`config.mk`:
```
export PLATFORM = ihp-sg13g2
export DESIGN_NAME = ptw_rd_arb
export DESIGN_NICKNAME = d
export VERILOG_FILES = /design/src/rtl/ptw_rd_arb.sv
export SDC_FILE = /design/constraint.sdc
export NUM_CORES = 1
export LEC_CHECK = 0
export BUFFER_PORTS_ARGS = -buffer_cell sg13g2_buf_4
export CAP_MARGIN = 20
export CORE_ASPECT_RATIO = 1.5
export CORE_MARGIN = 20
export CORE_UTILIZATION = 40
export CTS_BUF_LIST = sg13g2_buf_8
export DETAILED_ROUTE_END_ITERATION = 10
export GPL_ROUTABILITY_DRIVEN = 0
export PLACE_DENSITY = 0.93
export SYNTH_ARGS = -nofsm -noshare
export SYNTH_HDL_FRONTEND = slang
export SYNTH_SLANG_ARGS = --single-unit
```
`constraint.sdc`:
```
create_clock -name clk -period 2.2 [get_ports clk]
set_clock_uncertainty 0.2 [all_clocks]
set_input_delay 0.11 -clock clk [delete_from_list [all_inputs] [get_ports clk]]
set_output_delay 0.11 -clock clk [all_outputs]
set_load 0.05 [all_outputs]
```
`src/rtl/ptw_rd_arb.sv`:
```
// Read-only AXI arbiter merging the instruction and data page-table walkers.
// Round-robin grant, a single outstanding transaction, R-beat count checking.
module ptw_rd_arb #(
   parameter int AW  = 32,
   parameter int IDW = 10,
   parameter int DW  = 32
) (
   input  logic           clk,
   input  logic           rst,
   input  logic [IDW-1:0] s0_arid,
   input  logic [AW-1:0]  s0_araddr,
   input  logic [7:0]     s0_arlen,
   input  logic [2:0]     s0_arsize,
   input  logic [1:0]     s0_arburst,
   input  logic           s0_arvalid,
   output logic           s0_arready,
   output logic [IDW-1:0] s0_rid,
   output logic [DW-1:0]  s0_rdata,
   output logic [1:0]     s0_rresp,
   output logic           s0_rlast,
   output logic           s0_rvalid,
   input  logic           s0_rready,
   input  logic [IDW-1:0] s1_arid,
   input  logic [AW-1:0]  s1_araddr,
   input  logic [7:0]     s1_arlen,
   input  logic [2:0]     s1_arsize,
   input  logic [1:0]     s1_arburst,
   input  logic           s1_arvalid,
   output logic           s1_arready,
   output logic [IDW-1:0] s1_rid,
   output logic [DW-1:0]  s1_rdata,
   output logic [1:0]     s1_rresp,
   output logic           s1_rlast,
   output logic           s1_rvalid,
   input  logic           s1_rready,
   output logic [IDW-1:0] m_arid,
   output logic [AW-1:0]  m_araddr,
   output logic [7:0]     m_arlen,
   output logic [2:0]     m_arsize,
   output logic [1:0]     m_arburst,
   output logic           m_arvalid,
   input  logic           m_arready,
   input  logic [IDW-1:0] m_rid,
   input  logic [DW-1:0]  m_rdata,
   input  logic [1:0]     m_rresp,
   input  logic           m_rlast,
   input  logic           m_rvalid,
   output logic           m_rready,
   output logic           proto_err
);

   typedef enum logic [1:0] {IDLE, AR, R} state_e;

   state_e     state_q, state_d;
   logic       ptr_q, ptr_d;
   logic       g_q, g_d;
   logic [7:0] len_q, len_d;
   logic [8:0] cnt_q, cnt_d;
   logic       perr_q, perr_d;

   logic in_ar, in_r;
   logic sg_arvalid, sg_rready;
   logic ar_hs, r_hs;

   // Handshake outputs are forced low while reset is held.
   assign in_ar = (state_q == AR) && !rst;
   assign in_r  = (state_q == R) && !rst;

   assign sg_arvalid = g_q ? s1_arvalid : s0_arvalid;
   assign sg_rready  = g_q ? s1_rready : s0_rready;

   assign m_arid    = g_q ? s1_arid : s0_arid;
   assign m_araddr  = g_q ? s1_araddr : s0_araddr;
   assign m_arlen   = g_q ? s1_arlen : s0_arlen;
   assign m_arsize  = g_q ? s1_arsize : s0_arsize;
   assign m_arburst = g_q ? s1_arburst : s0_arburst;
   assign m_arvalid = in_ar && sg_arvalid;

   assign s0_arready = in_ar && !g_q && m_arready;
   assign s1_arready = in_ar && g_q && m_arready;

   assign s0_rid   = m_rid;
   assign s0_rdata = m_rdata;
   assign s0_rresp = m_rresp;
   assign s0_rlast = m_rlast;
   assign s1_rid   = m_rid;
   assign s1_rdata = m_rdata;
   assign s1_rresp = m_rresp;
   assign s1_rlast = m_rlast;

   assign s0_rvalid = in_r && !g_q && m_rvalid;
   assign s1_rvalid = in_r && g_q && m_rvalid;
   assign m_rready  = in_r && sg_rready;

   assign ar_hs = m_arvalid && m_arready;
   assign r_hs  = m_rvalid && m_rready;

   assign proto_err = perr_q;

   always_comb begin
      state_d = state_q;
      ptr_d   = ptr_q;
      g_d     = g_q;
      len_d   = len_q;
      cnt_d   = cnt_q;
      perr_d  = perr_q;
      unique case (state_q)
         IDLE: begin
            if (s0_arvalid || s1_arvalid) begin
               g_d     = (s0_arvalid && s1_arvalid) ? ptr_q : s1_arvalid;
               len_d   = g_d ? s1_arlen : s0_arlen;
               cnt_d   = '0;
               state_d = AR;
            end
         end
         AR: begin
            if (ar_hs)
               state_d = R;
            else if (!sg_arvalid)
               state_d = IDLE;
         end
         R: begin
            if (r_hs) begin
               cnt_d = cnt_q + 9'd1;
               // rlast must coincide exactly with beat index arlen
               if (m_rlast != (cnt_q == {1'b0, len_q}))
                  perr_d = 1'b1;
               if (m_rlast) begin
                  state_d = IDLE;
                  ptr_d   = ~g_q;
               end
            end
         end
         default: state_d = IDLE;
      endcase
   end

   always_ff @(posedge clk) begin
      if (rst) begin
         state_q <= IDLE;
         ptr_q   <= 1'b0;
         g_q     <= 1'b0;
         len_q   <= '0;
         cnt_q   <= '0;
         perr_q  <= 1'b0;
      end else begin
         state_q <= state_d;
         ptr_q   <= ptr_d;
         g_q     <= g_d;
         len_q   <= len_d;
         cnt_q   <= cnt_d;
         perr_q  <= perr_d;
      end
   end

endmodule

```
# Yosys cells after proc, flatten, opt, wreduce, memory -nomap -nowiden
# Index checks and enable logic that the tools add are counted.
totals:
  input_bits: 163
  word_cells: 59
  register_bits: 22
  out_inout_bits: 152
op_classes:
  muxes: 18
  bitwise_logic: 1
  n_eq_ne: 8
  addsub: 1
  n_reduce_logical: 25
ops:
  columns: ["operator", "count"]
  rows:
  - ["two-way mux 32 bit", 1]
  - ["two-way mux 9 bit", 2]
  - ["one-hot mux 9 bit (2 select lines)", 1]
  - ["two-way mux 8 bit", 2]
  - ["logical AND 1 bit", 15]
  - ["two-way mux 2 bit", 6]
  - ["two-way mux 10 bit", 1]
  - ["adder 9 x 1 -> 9 bit, second input constant", 1]
  - ["equality test 9 x 8 -> 1 bit", 1]
  - ["AND reduction 3 bit", 3]
  - ["!= test 2 bit, second input constant", 3]
  - ["one-hot mux 2 bit (3 select lines)", 1]
  - ["AND reduction 4 bit", 1]
  - ["two-way mux 1 bit", 3]
  - ["two-way mux 3 bit", 1]
  - ["!= test 3 bit, second input constant", 1]
  - ["equality test 2 x 1 -> 1 bit, second input constant", 1]
  - ["equality test 2 bit, second input constant", 1]
  - ["zero test 1 bit", 2]
  - ["zero test 2 bit", 1]
  - ["AND reduction 2 bit", 1]
  - ["nonzero test 2 bit", 1]
  - ["logical OR 1 bit", 1]
  - ["!= test 1 bit", 1]
  - ["NOT 1 bit", 1]

# Depth between registers and ports, before layout
# Gate-level depths: netlist (run 1).
depth:
  ltp_word: 6
  depth_mapped: 7
  ltp_nobuf: 5

# Least setup slack after synthesis (run 1)
# No wires, ideal clock.
synth_path:
  kind: "reg2out"
  from: "reg g_q"
  to: "out s1_arready"
  slack_ps: 677
  n_path_buf: 2
  arrival_time_ps: 1213
  path_stages_with_launch: 5
  required_time_ps: 1890
  cell_sequence: "dfrbpq_1 -> buf_8 -> buf_1 -> inv_1 -> nor4_1"
synth_between:
  elab_chain_len: 2
synth_rtl:
  columns: ["item", "line_no", "source"]
  rows:
  - ["start: declaration", "56", "logic g_q, g_d;"]
  - ["start signal: assignment", "149", "g_q <= g_d;"]
  - ["logical AND 1 bit (2 in series)", "80", "assign s1_arready = in_ar && g_q && m_arready;"]
  - ["end: declaration", "29", "output logic s1_arready,"]
# No other way between the ends.

# Final worst setup path (run 1)
layout_path:
  from: "reg g_q"
  to: "out m_arlen[5]"
layout_between:
  elab_chain_len: 1
layout_rtl:
  columns: ["item", "line_no", "source"]
  rows:
  - ["two-way mux 8 bit", "74", "assign m_arlen = g_q ? s1_arlen : s0_arlen;"]
  - ["end: declaration", "38", "output logic [7:0] m_arlen,"]
# No other way between the ends.

==> impl_metrics.tcl, run 1 <==
set metrics [dict create \
    drt-pass1-iter-count 4 \
    syn_area_per_cell_um2 13.3 \
    clockBufferDepth 2 \
    fin_nets 596 \
    fin_util_pct 64.1 \
    io_buffers 182 \
    synth_area_leader_cell "mux2_1" \
    yosysWarnings 1 \
    areaGrowthSynthToFinish_pct 54.9 \
    die_height_um 164 \
    vias 2297 \
    core_area_um2 9990 \
    synth_flop_cell "dfrbpq_1" \
    rows 32 \
    setup_viol_count_final 0 \
    power_density_nw_per_um2 213 \
    yosysSeqAreaShare_pct 26.1 \
    numCtsBuffers 5 \
    num_antenna_cells 0 \
    filler_cell_count 488 \
    synth.area.top_cells "mux2_1 28%, dfrbpq_1 26%, buf_1 18%" \
    drcViolationCount 0 \
    end_kind "output port" \
    period_share_pct 77.7 \
    syn_area_um2 4130 \
    wl_metal2_mm 7.79 \
    ir_drop_mv 1.97 \
    tightest_slew_ps 316 \
    route.metal3.wl_mm 5.57 \
    timing_worst_setup_path_type "reg2out" \
    dpl.hpwl_mm 12.6 \
    clockPowerShare_pct 20.1 \
    synth_cell_types 28 \
    grt_pass1_vias 2416 \
    multi_input_area_um2 2260 \
    hold_class "in2out" \
    clock-root-buffer "buf_8" \
    grt_pass1_wl_mm 19.9 \
    routedWlPerCell_um 32.0 \
    yosys_register_bits 22 \
    switching_share_pct 27.0 \
    cts_resized 0 \
    antenna_found_initial 0 \
    avgViaCountPerCell 5.30 \
    stdcell_count 433 \
    routed_wirelength_mm 13.9 \
    postCtsSetupRepairBufs 0 \
    yosysMostFrequentCell "buf_1" \
    synth_top_area_share_pct 28.1 \
    pwr-share-seq_pct 42.1 \
    status "finished clean" \
    crit_fanout 8 \
    ant_nets 0 \
    drv_slew 0 \
    yosys-top-cells-count "100 x buf_1, 64 x mux2_1, 29 x nor2_1" \
    die_w_um 123 \
    p_sw_mw 0.368 \
    start_kind "flop" \
    leakage_nw 290 \
    grt_max_degree 9 \
    io_pins 315 \
    cell_internal_pwr_mw 0.994 \
    period_minus_slack_ps 1710 \
    start_util_pct 41.4 \
    syn_inst 310 \
    cts_tree "done" \
    cts_hold_buf 0 \
    drv_fanout 0 \
    finalHoldViolCount 0 \
    fmax_ghz 0.585 \
    required_ps 1890 \
    clk_latency_ps 140 \
    dp_cells 426 \
    finalSetupTns_ps 0 \
    dieArea_um2 20200 \
    slew_headroom_pct 87.4 \
    seq_area_um2 1080 \
    htreeDepth 2 \
    drive_gt1_share_pct 43.6 \
    path_clk_slew_ps 30 \
    wl_metal4_um 517 \
    nWellTaps 0 \
    rsz0062_at_grt "false" \
    maxCapViolCount 0 \
    drt-initial-drc-count 111 \
    pwr-share-comb_pct 37.8 \
    grt.total_usage_pct 9.29 \
    clkSinkCount 22 \
    worst_ep_arrival_time_ps 1400 \
    grt-ovfl-total 0 \
]
[layout make-up]
type	instances	area share [%]
tie	22	2.50
clock inverter	2	0.170
timing repair buffer	197	43.0
multi-input combinational	180	35.2
inverter	5	0.425
clock buffer	5	1.84
sequential	22	16.8
[power by group through the flow]
stage / clock [mW] / sequential (mW) / combinational (mW)
floorplan: 0 / 0.575 / 0.444
global placement: 0 / 0.578 / 0.505
detailed placement: 0 / 0.578 / 0.515
CTS: 0.281 / 0.573 / 0.517
global route: 0.294 / 0.575 / 0.540
finish: 0.274 / 0.574 / 0.515
[worst max-delay path, stage by stage (launching register included)]
cell      delay [ps]
dfrbpq_1         240
buf_1            210
buf_1            240
buf_1            240
mux2_1           210
buf_4            110
[routing by layer]
metal   track usage, %  share of wire, %  up-vias
Metal5               0                 0        -
Metal4            1.47               3.7        2
Metal3            12.8                40       78
Metal2            25.0                56     1014
Metal1               -                 -     1203
[stage by stage]
step | instance area (µm²) | worst slack (ps) | hold slack (ps) | power (mW)
after floorplan | 4280 | 677 | 85.3 | 1.02
after global placement | 6270 | 675 | 20.3 | 1.08
after detailed placement | 6270 | 639 | 20.3 | 1.09
after CTS | 6400 | 479 | 20.3 | 1.37
after global routing | 6400 | 366 | 20.5 | 1.41
final | 6400 | 491 | 20.1 | 1.36
[cell usage in the layout, fill, tap and decap left out, types with 4 or more instances in the layout]
| master | synthesis | layout |
|---|---|---|
| o21ai_1 | 7 | 7 |
| nor3_1 | 11 | 11 |
| nand3_1 | 6 | 6 |
| nand2_1 | 10 | 10 |
| nor2_1 | 29 | 29 |
| dfrbpq_1 | 22 | 22 |
| mux2_1 | 64 | 64 |
| inv_1 | 5 | 7 |
| tiehi | 1 | 22 |
| nor2b_1 | 4 | 4 |
| buf_4 | 1 | 182 |
| a21oi_1 | 15 | 15 |
| buf_1 | 100 | 15 |
| xnor2_1 | 9 | 9 |
| nand4_1 | 4 | 4 |
| buf_8 | 1 | 5 |
[registers in the layout, indices dropped and copies added, names as in the netlist]
signal,flops
g_q,1
cnt_q,9
ptr_q,1
proto_err,1
state_q,2
len_q,8
[kinds of logic after synthesis]
kind of cell	synth area share, %
flip-flops	26.1
AO/OA/AOI/OAI	5.45
multiplexers	28.6
XOR/XNOR	3.51
AND/OR/NAND/NOR	17.0
other	0.176
buffers and inverters	19.1
[final timing paths]
| check | startpoint | to | slack, ps | cells after the start |
|---|---|---|---|---|
| worst min-delay path | m_rdata[6] | s0_rdata[6] | 20 | 0 |
| worst min register to register | ptr_q | ptr_q | 110 | 2 |
| worst max register to register | state_q[1] | cnt_q[4] | 670 | 5 |
| worst max-delay path | g_q | m_arlen[5] | 490 | 5 |
Power figures use the tool's default switching activity.
==> run 2, diff against run 1 <==
--- a/config.mk
+++ b/config.mk
@@ -5,15 +5,16 @@
 export SDC_FILE = /design/constraint.sdc
 export NUM_CORES = 1
 export LEC_CHECK = 0
+export ABC_AREA = 1
 export BUFFER_PORTS_ARGS = -buffer_cell sg13g2_buf_4
 export CAP_MARGIN = 20
 export CORE_ASPECT_RATIO = 1.5
 export CORE_MARGIN = 20
-export CORE_UTILIZATION = 40
+export CORE_UTILIZATION = 34
 export CTS_BUF_LIST = sg13g2_buf_8
 export DETAILED_ROUTE_END_ITERATION = 10
 export GPL_ROUTABILITY_DRIVEN = 0
-export PLACE_DENSITY = 0.93
+export PLACE_DENSITY = 0.83
 export SYNTH_ARGS = -nofsm -noshare
 export SYNTH_HDL_FRONTEND = slang
 export SYNTH_SLANG_ARGS = --single-unit
==> constraint.sdc (replaced) <==
create_clock -name clk -period 1.5 [get_ports clk]
set_clock_uncertainty 0.2 [all_clocks]
set_input_delay 0.075 -clock clk [delete_from_list [all_inputs] [get_ports clk]]
set_output_delay 0.075 -clock clk [all_outputs]
set_load 0.05 [all_outputs]
==> run 2 against run 1 <==
Effect of this change:
- flip-flop and latch count did not move
- sequential power rose by 56%
- first-iteration DRC count rose by 130%
- setup slack got worse by 420 ps
- combinational power rose to 2.9 times the previous value
- synthesized cell count rose by 17%
- critical path type is now reg2reg
==> impl_metrics.tcl, run 2 <==
set metrics [dict create \
    synth.area.top_cells "dfrbpq_1 25%, mux2_1 20%, buf_1 16%" \
    start_kind "flop" \
    cp_cell_sequence "nand3_1 -> nor2b_2 -> nand2_2 -> nor2b_2 -> nand3_1 -> buf_1 -> nor2_1 -> nand3_1 -> nand2_1" \
    die_height_um 178 \
    synth_top_area_share_pct 25.0 \
    grt_util_metal3_pct 17.3 \
    power_density_nw_per_um2 371 \
    crit_fanout 4 \
    yosys-top-cells-count "98 x buf_1, 47 x mux2_1, 33 x nand2_1" \
    tightest_slew_ps 507 \
    grtUsagemetal4_pct 2.07 \
    core_area_um2 12100 \
    grt-busiest-layer "Metal2" \
    syn_inst 363 \
    min_path_cells 4 \
    drive_gt1_share_pct 39.9 \
    antenna_found_initial 0 \
    clockBufferDepth 2 \
    fmax_ghz 0.699 \
    io_pins 315 \
    cpMaxStageDelayCell "dfrbpq_2" \
    yosysMostFrequentCell "buf_1" \
    drv_slew 0 \
    largest_reg_flops 9 \
    htreeDepth 2 \
    syn_area_per_cell_um2 11.9 \
    start_util_pct 35.5 \
    dpl-instance-area_um2 6500 \
    synth_cell_types 27 \
    maxCapViolCount 0 \
    pwr-share-seq_pct 32.0 \
    num_antenna_cells 0 \
    metal2_usage_pct 29.3 \
    vias 3089 \
    worst_ep_arrival_time_ps 1250 \
    clkSinkCount 22 \
    ir_drop_mv 2.43 \
    period_share_pct 95.4 \
    clockPowerShare_pct 14.3 \
    regMostFlops "cnt_q" \
    cell_internal_pwr_mw 1.72 \
    path_clk_slew_ps 30 \
    final_common_cell "buf_4" \
    grt.total_usage_pct 11.7 \
    ant_nets 0 \
    yosysWarnings 1 \
    pwr-share-comb_pct 53.7 \
    grt_pass1_vias 2916 \
    io_buffers 182 \
    clk_latency_ps 140 \
    holdWs_ps 14.5 \
    finalHoldViolCount 0 \
    rows 35 \
    largestRegisters "cnt_q x9, len_q x8, state_q x2" \
    switching_share_pct 38.6 \
    dpl.hpwl_mm 15.9 \
    drcViolationCount 0 \
    yosysSeqAreaShare_pct 25.0 \
    fin_util_pct 62.1 \
    routedWlPerCell_um 38.7 \
    grt_pass1_wl_mm 28.2 \
    design_area_um2 7530 \
    status "finished clean" \
    die_w_um 132 \
    synth_area_leader_cell "dfrbpq_1" \
    hold_class "in2reg" \
    setup_viol_count_final 0 \
    areaGrowthSynthToFinish_pct 74.6 \
    synth_flop_cell "dfrbpq_1" \
    slew_headroom_pct 79.8 \
    timing_worst_setup_path_type "reg2reg" \
    drt-pass1-iter-count 4 \
    leakage_nw 377 \
    grt_max_degree 9 \
    final_cell_mix "183 x buf_4, 47 x mux2_1, 47 x dlygate4sd3_1, 33 x nand2_1, 31 x inv_1" \
    drv_fanout 0 \
    grt-ovfl-total 0 \
    syn_area_um2 4310 \
    dieArea_um2 23500 \
    clock-root-buffer "buf_8" \
    required_ps 1320 \
    rr_worst_depth 9 \
    cp_common_cell "nand3_1" \
    routed_wirelength_mm 21.2 \
    cts_tree "done" \
    numCtsBuffers 5 \
    nWellTaps 0 \
    avgViaCountPerCell 5.65 \
    yosys_register_bits 22 \
    cp_slowest_stage_delay_ps 210 \
    end_kind "flop" \
    period_minus_slack_ps 1430 \
    fin_nets 710 \
    p_sw_mw 1.08 \
    drt-initial-drc-count 255 \
]
run 2: cell types whose count changed after synthesis, sizes merged, moves of 3 or more:
cell    before  now
nand3        6   20
nor3        11    7
nand2b       3    9
mux2        65   47
xnor2        9    2
o21ai        7   17
a22oi        0    5
inv          5   31
nand2       10   37
and2         3    0
run 2: routing by layer:
layer / part of all wire, % / routed length, µm
Metal4: 5.9 / 1240
Metal5: 0 / 0
Metal3: 45 / 9520
Metal2: 49 / 10400
run 2: power groups by stage:
| stage | logic (mW) | registers, mW | clock network, mW |
|---|---|---|---|
| after global placement | 1.12 | 0.897 | 0 |
| final | 1.50 | 0.895 | 0.400 |
| after global routing | 1.57 | 0.899 | 0.428 |
| after floorplan | 0.912 | 0.897 | 0 |
| after detailed placement | 1.13 | 0.900 | 0 |
| after CTS | 1.46 | 0.893 | 0.405 |
run 2: stage by stage:
stage               setup WS (ps)  power [mW]  TNS, ps  instances
floorplan                   -10.6        1.81    -10.6        384
global placement             26.9        2.02        0        485
CTS                          3.77        2.75        0        541
global route                -26.0        2.90    -42.6        547
finish                       69.0        2.80        0        547
detailed placement          -7.78        2.03    -9.77        485
run 2: critical path, delay by kind of cell, from the launching register on:
| family | cells | cell delay [ps] |
|---|---|---|
| buffers and inverters | 1 | 110 |
| DFF | 1 | 210 |
| and+or+nand+nor | 8 | 790 |
run 2: timing repair:
item                                    4_1_cts  5_1_grt
hold buffers                                 48        0
setup buffers                                 1        6
gates resized for setup                       5       10
pin swaps                                     0        7
endpoints found under the hold margin        92        0
endpoints found under the setup margin       27       39
run 2: kinds of logic after synthesis:
family	share of synthesized area, %
buffers and inverters	22.0
DFF	25.0
and+or+nand+nor	22.9
xor gates and xnor gates	1.68
AOI/OAI and AO/OA	8.54
muxes	19.8
other	0.168
run 2: final cells by class:
| cell class | instances | area (µm²) |
|---|---|---|
| fillers | 568 | 4600 |
| flip-flops and latches | 22 | 1080 |
| clock inverters | 2 | 10.9 |
| inverters | 31 | 172 |
| tie cells | 22 | 160 |
| repair buffers | 259 | 3690 |
| multi-input cells | 206 | 2300 |
| clock buffers | 5 | 118 |
run 2: worst paths after layout:
check / from / to / slack [ps]
max: cnt_q[2] / cnt_q[8] / 70
min reg2reg: proto_err / proto_err / 100
min: s1_arlen[2] / len_q[2] / 10
max reg2reg: cnt_q[2] / cnt_q[8] / 70
==> run 3, diff against run 2 <==
==> config.mk (replaced) <==
export PLATFORM = ihp-sg13g2
export DESIGN_NAME = ptw_rd_arb
export DESIGN_NICKNAME = d
export VERILOG_FILES = /design/src/rtl/ptw_rd_arb.sv
export SDC_FILE = /design/constraint.sdc
export NUM_CORES = 1
export LEC_CHECK = 0
export BUFFER_PORTS_ARGS = -buffer_cell sg13g2_buf_4
export CAP_MARGIN = 20
export CORE_ASPECT_RATIO = 1.5
export CORE_MARGIN = 20
export CORE_UTILIZATION = 33
export CTS_BUF_LIST = sg13g2_buf_8
export DETAILED_ROUTE_END_ITERATION = 10
export GPL_ROUTABILITY_DRIVEN = 0
export PLACE_DENSITY = 0.82
export SYNTH_ARGS = -nofsm -noshare
export SYNTH_HDL_FRONTEND = slang
export SYNTH_SLANG_ARGS = --single-unit
==> run 3 against run 2 <==
Effect of this change:
- count of clock-buffer cells in the layout stayed put
- die area down 0.93%
- worst hold slack got worse by 4.6 ps
- via count down 21%
- setup slack improved by 9.6 ps
- critical endpoint is now m_araddr[16]
- largest cell class unchanged
==> impl_metrics.tcl, run 3 (synthesis results as in run 1) <==
set metrics [dict create \
    status "finished clean" \
    routed_wirelength_mm 15.6 \
    largestRegisters "cnt_q x9, len_q x8, state_q x2" \
    drcViolationCount 0 \
    avgViaCountPerCell 5.05 \
    die_w_um 131 \
    maxCapViolCount 0 \
    rsz0062_at_grt "false" \
    grt_max_degree 9 \
    switching_share_pct 33.2 \
    route.metal3.wl_mm 7.41 \
    grt_pass1_vias 2629 \
    start_kind "flop" \
    rows 35 \
    grt-ovfl-total 0 \
    areaGrowthSynthToFinish_pct 73.1 \
    drive_gt1_share_pct 40.6 \
    endpoint "m_araddr[16]" \
    largest_reg_flops 9 \
    power_density_nw_per_um2 319 \
    clock-root-buffer "buf_8" \
    stdcell_count 480 \
    reg2reg_slack_ps 140 \
    dp_cells 429 \
    grt.total_usage_pct 9.05 \
    dieArea_um2 23300 \
    io_pins 315 \
    period_share_pct 94.8 \
    reg2reg_from "g_q" \
    grt_pass1_wl_mm 22.1 \
    fin_nets 643 \
    end_kind "output port" \
    clockPowerShare_pct 17.6 \
    postCtsSetupRepairBufs 0 \
    num_antenna_cells 0 \
    required_ps 1220 \
    hold_class "in2reg" \
    pwr-share-comb_pct 45.6 \
    ant_nets 0 \
    slew_headroom_pct 82.2 \
    die_height_um 177 \
    rr_worst_depth 5 \
    nWellTaps 0 \
    tightest_slew_ps 446 \
    cts_tree "done" \
    wl_metal2_mm 7.92 \
    numCtsBuffers 5 \
    clkSinkCount 22 \
    finalHoldViolCount 0 \
    clockBufferDepth 2 \
    fmax_ghz 0.704 \
    top_layer_used "Metal4" \
    htreeDepth 2 \
    finalSetupTns_ps 0 \
    leakage_nw 379 \
    io_buffers 182 \
    worst_ep_arrival_time_ps 1150 \
    dpl.hpwl_mm 12.2 \
    final_common_cell "buf_4" \
    routedWlPerCell_um 32.6 \
    timing_worst_setup_path_type "reg2out" \
    path_clk_slew_ps 30 \
    start_util_pct 34.4 \
    setup_viol_count_final 0 \
    clk_latency_ps 140 \
    drv_slew 0 \
    ir_drop_mv 3.08 \
    p_sw_mw 0.758 \
    period_minus_slack_ps 1420 \
    cell_internal_pwr_mw 1.52 \
    wl_metal4_um 318 \
    crit_fanout 8 \
    r2r_end "cnt_q[4]" \
    critPathLaunch "g_q" \
    vias 2426 \
    antenna_found_initial 0 \
    core_area_um2 12000 \
    pwr-share-seq_pct 36.8 \
    final_cell_mix "182 x buf_4, 64 x mux2_1, 44 x dlygate4sd3_1, 29 x nor2_1" \
    regMostFlops "cnt_q" \
    drt-initial-drc-count 73 \
    drv_fanout 0 \
    drt-pass1-iter-count 4 \
]
run 3: cell types whose count changed in the layout (fill, tap and decap cells not counted), moves of 6 or more:
cell and delta:
inv_1 -24, nand2_1 -23, mux2_1 +17, nand3_1 -14
o21ai_1 -10, nor2_1 +8, nor2_2 -8, buf_1 -7
xnor2_1 +7, nand2b_1 -6
run 3: worst min-delay path by stage:
stage           startpoint     endpoint  slack (ps)  cells after the start
6_report        s1_arvalid          g_q          10                      5
5_1_grt        s0_arlen[0]     len_q[0]          20                      4
4_1_cts         s1_arvalid          g_q           6                      5
3_5_place_dp    m_rdata[0]  s0_rdata[0]         -50                      0
3_3_place_gp    m_rdata[0]  s0_rdata[0]         -50                      0
2_1_floorplan          rst     cnt_q[8]          70                      4
run 3: timing repair:
| action | CTS | global route |
|---|---|---|
| endpoints found under the setup margin | 16 | 15 |
| resized for setup | 3 | 2 |
| hold buffers | 44 | 0 |
| gates cloned | 0 | 0 |
| endpoints found under the hold margin | 88 | 0 |
run 3: final cells by class:
class                           instances  area [µm²]
Fill cell                             635        4850
Timing Repair Buffer                  244        3500
Multi-Input combinational cell        180        2260
Sequential cell                        22        1080
Tie cell                               22         160
Clock buffer                            5         118
Inverter                                5        27.2
Clock inverter                          2        10.9
run 3: worst max-delay path, cell delays in order, from the launching register on:
cell,delay (ps)
dfrbpq_1,230
buf_1,140
buf_2,150
buf_2,180
mux2_1,200
buf_4,110
run 3: through the flow:
| stage | utilization [%] | instance area (µm²) | setup WS [ps] | power, mW | hold slack [ps] |
|---|---|---|---|---|---|
| after floorplan | - | 4280 | 12.2 | 1.49 | 69.1 |
| after global placement | 52.4 | 6290 | 144 | 1.59 | -49.7 |
| after detailed placement | 52.4 | 6290 | 81.1 | 1.60 | -49.7 |
| after CTS | 59.5 | 7150 | 7.27 | 2.29 | 5.87 |
| after global routing | 59.6 | 7150 | 1.50 | 2.37 | 21.5 |
| final | 59.6 | 7150 | 78.6 | 2.28 | 9.90 |
run 3: power by group through the flow:
stage	combinational, mW	sequential (mW)	clock [mW]
floorplan	0.651	0.844	0
global placement	0.745	0.846	0
detailed placement	0.758	0.847	0
CTS	1.04	0.840	0.410
global route	1.09	0.843	0.437
finish	1.04	0.840	0.402
run 3: layer usage:
layer / GRT usage (%) / vias up
Metal5: 0 / -
Metal4: 0.368 / 0
Metal3: 14.7 / 49
Metal2: 22.2 / 1081
Metal1: - / 1296
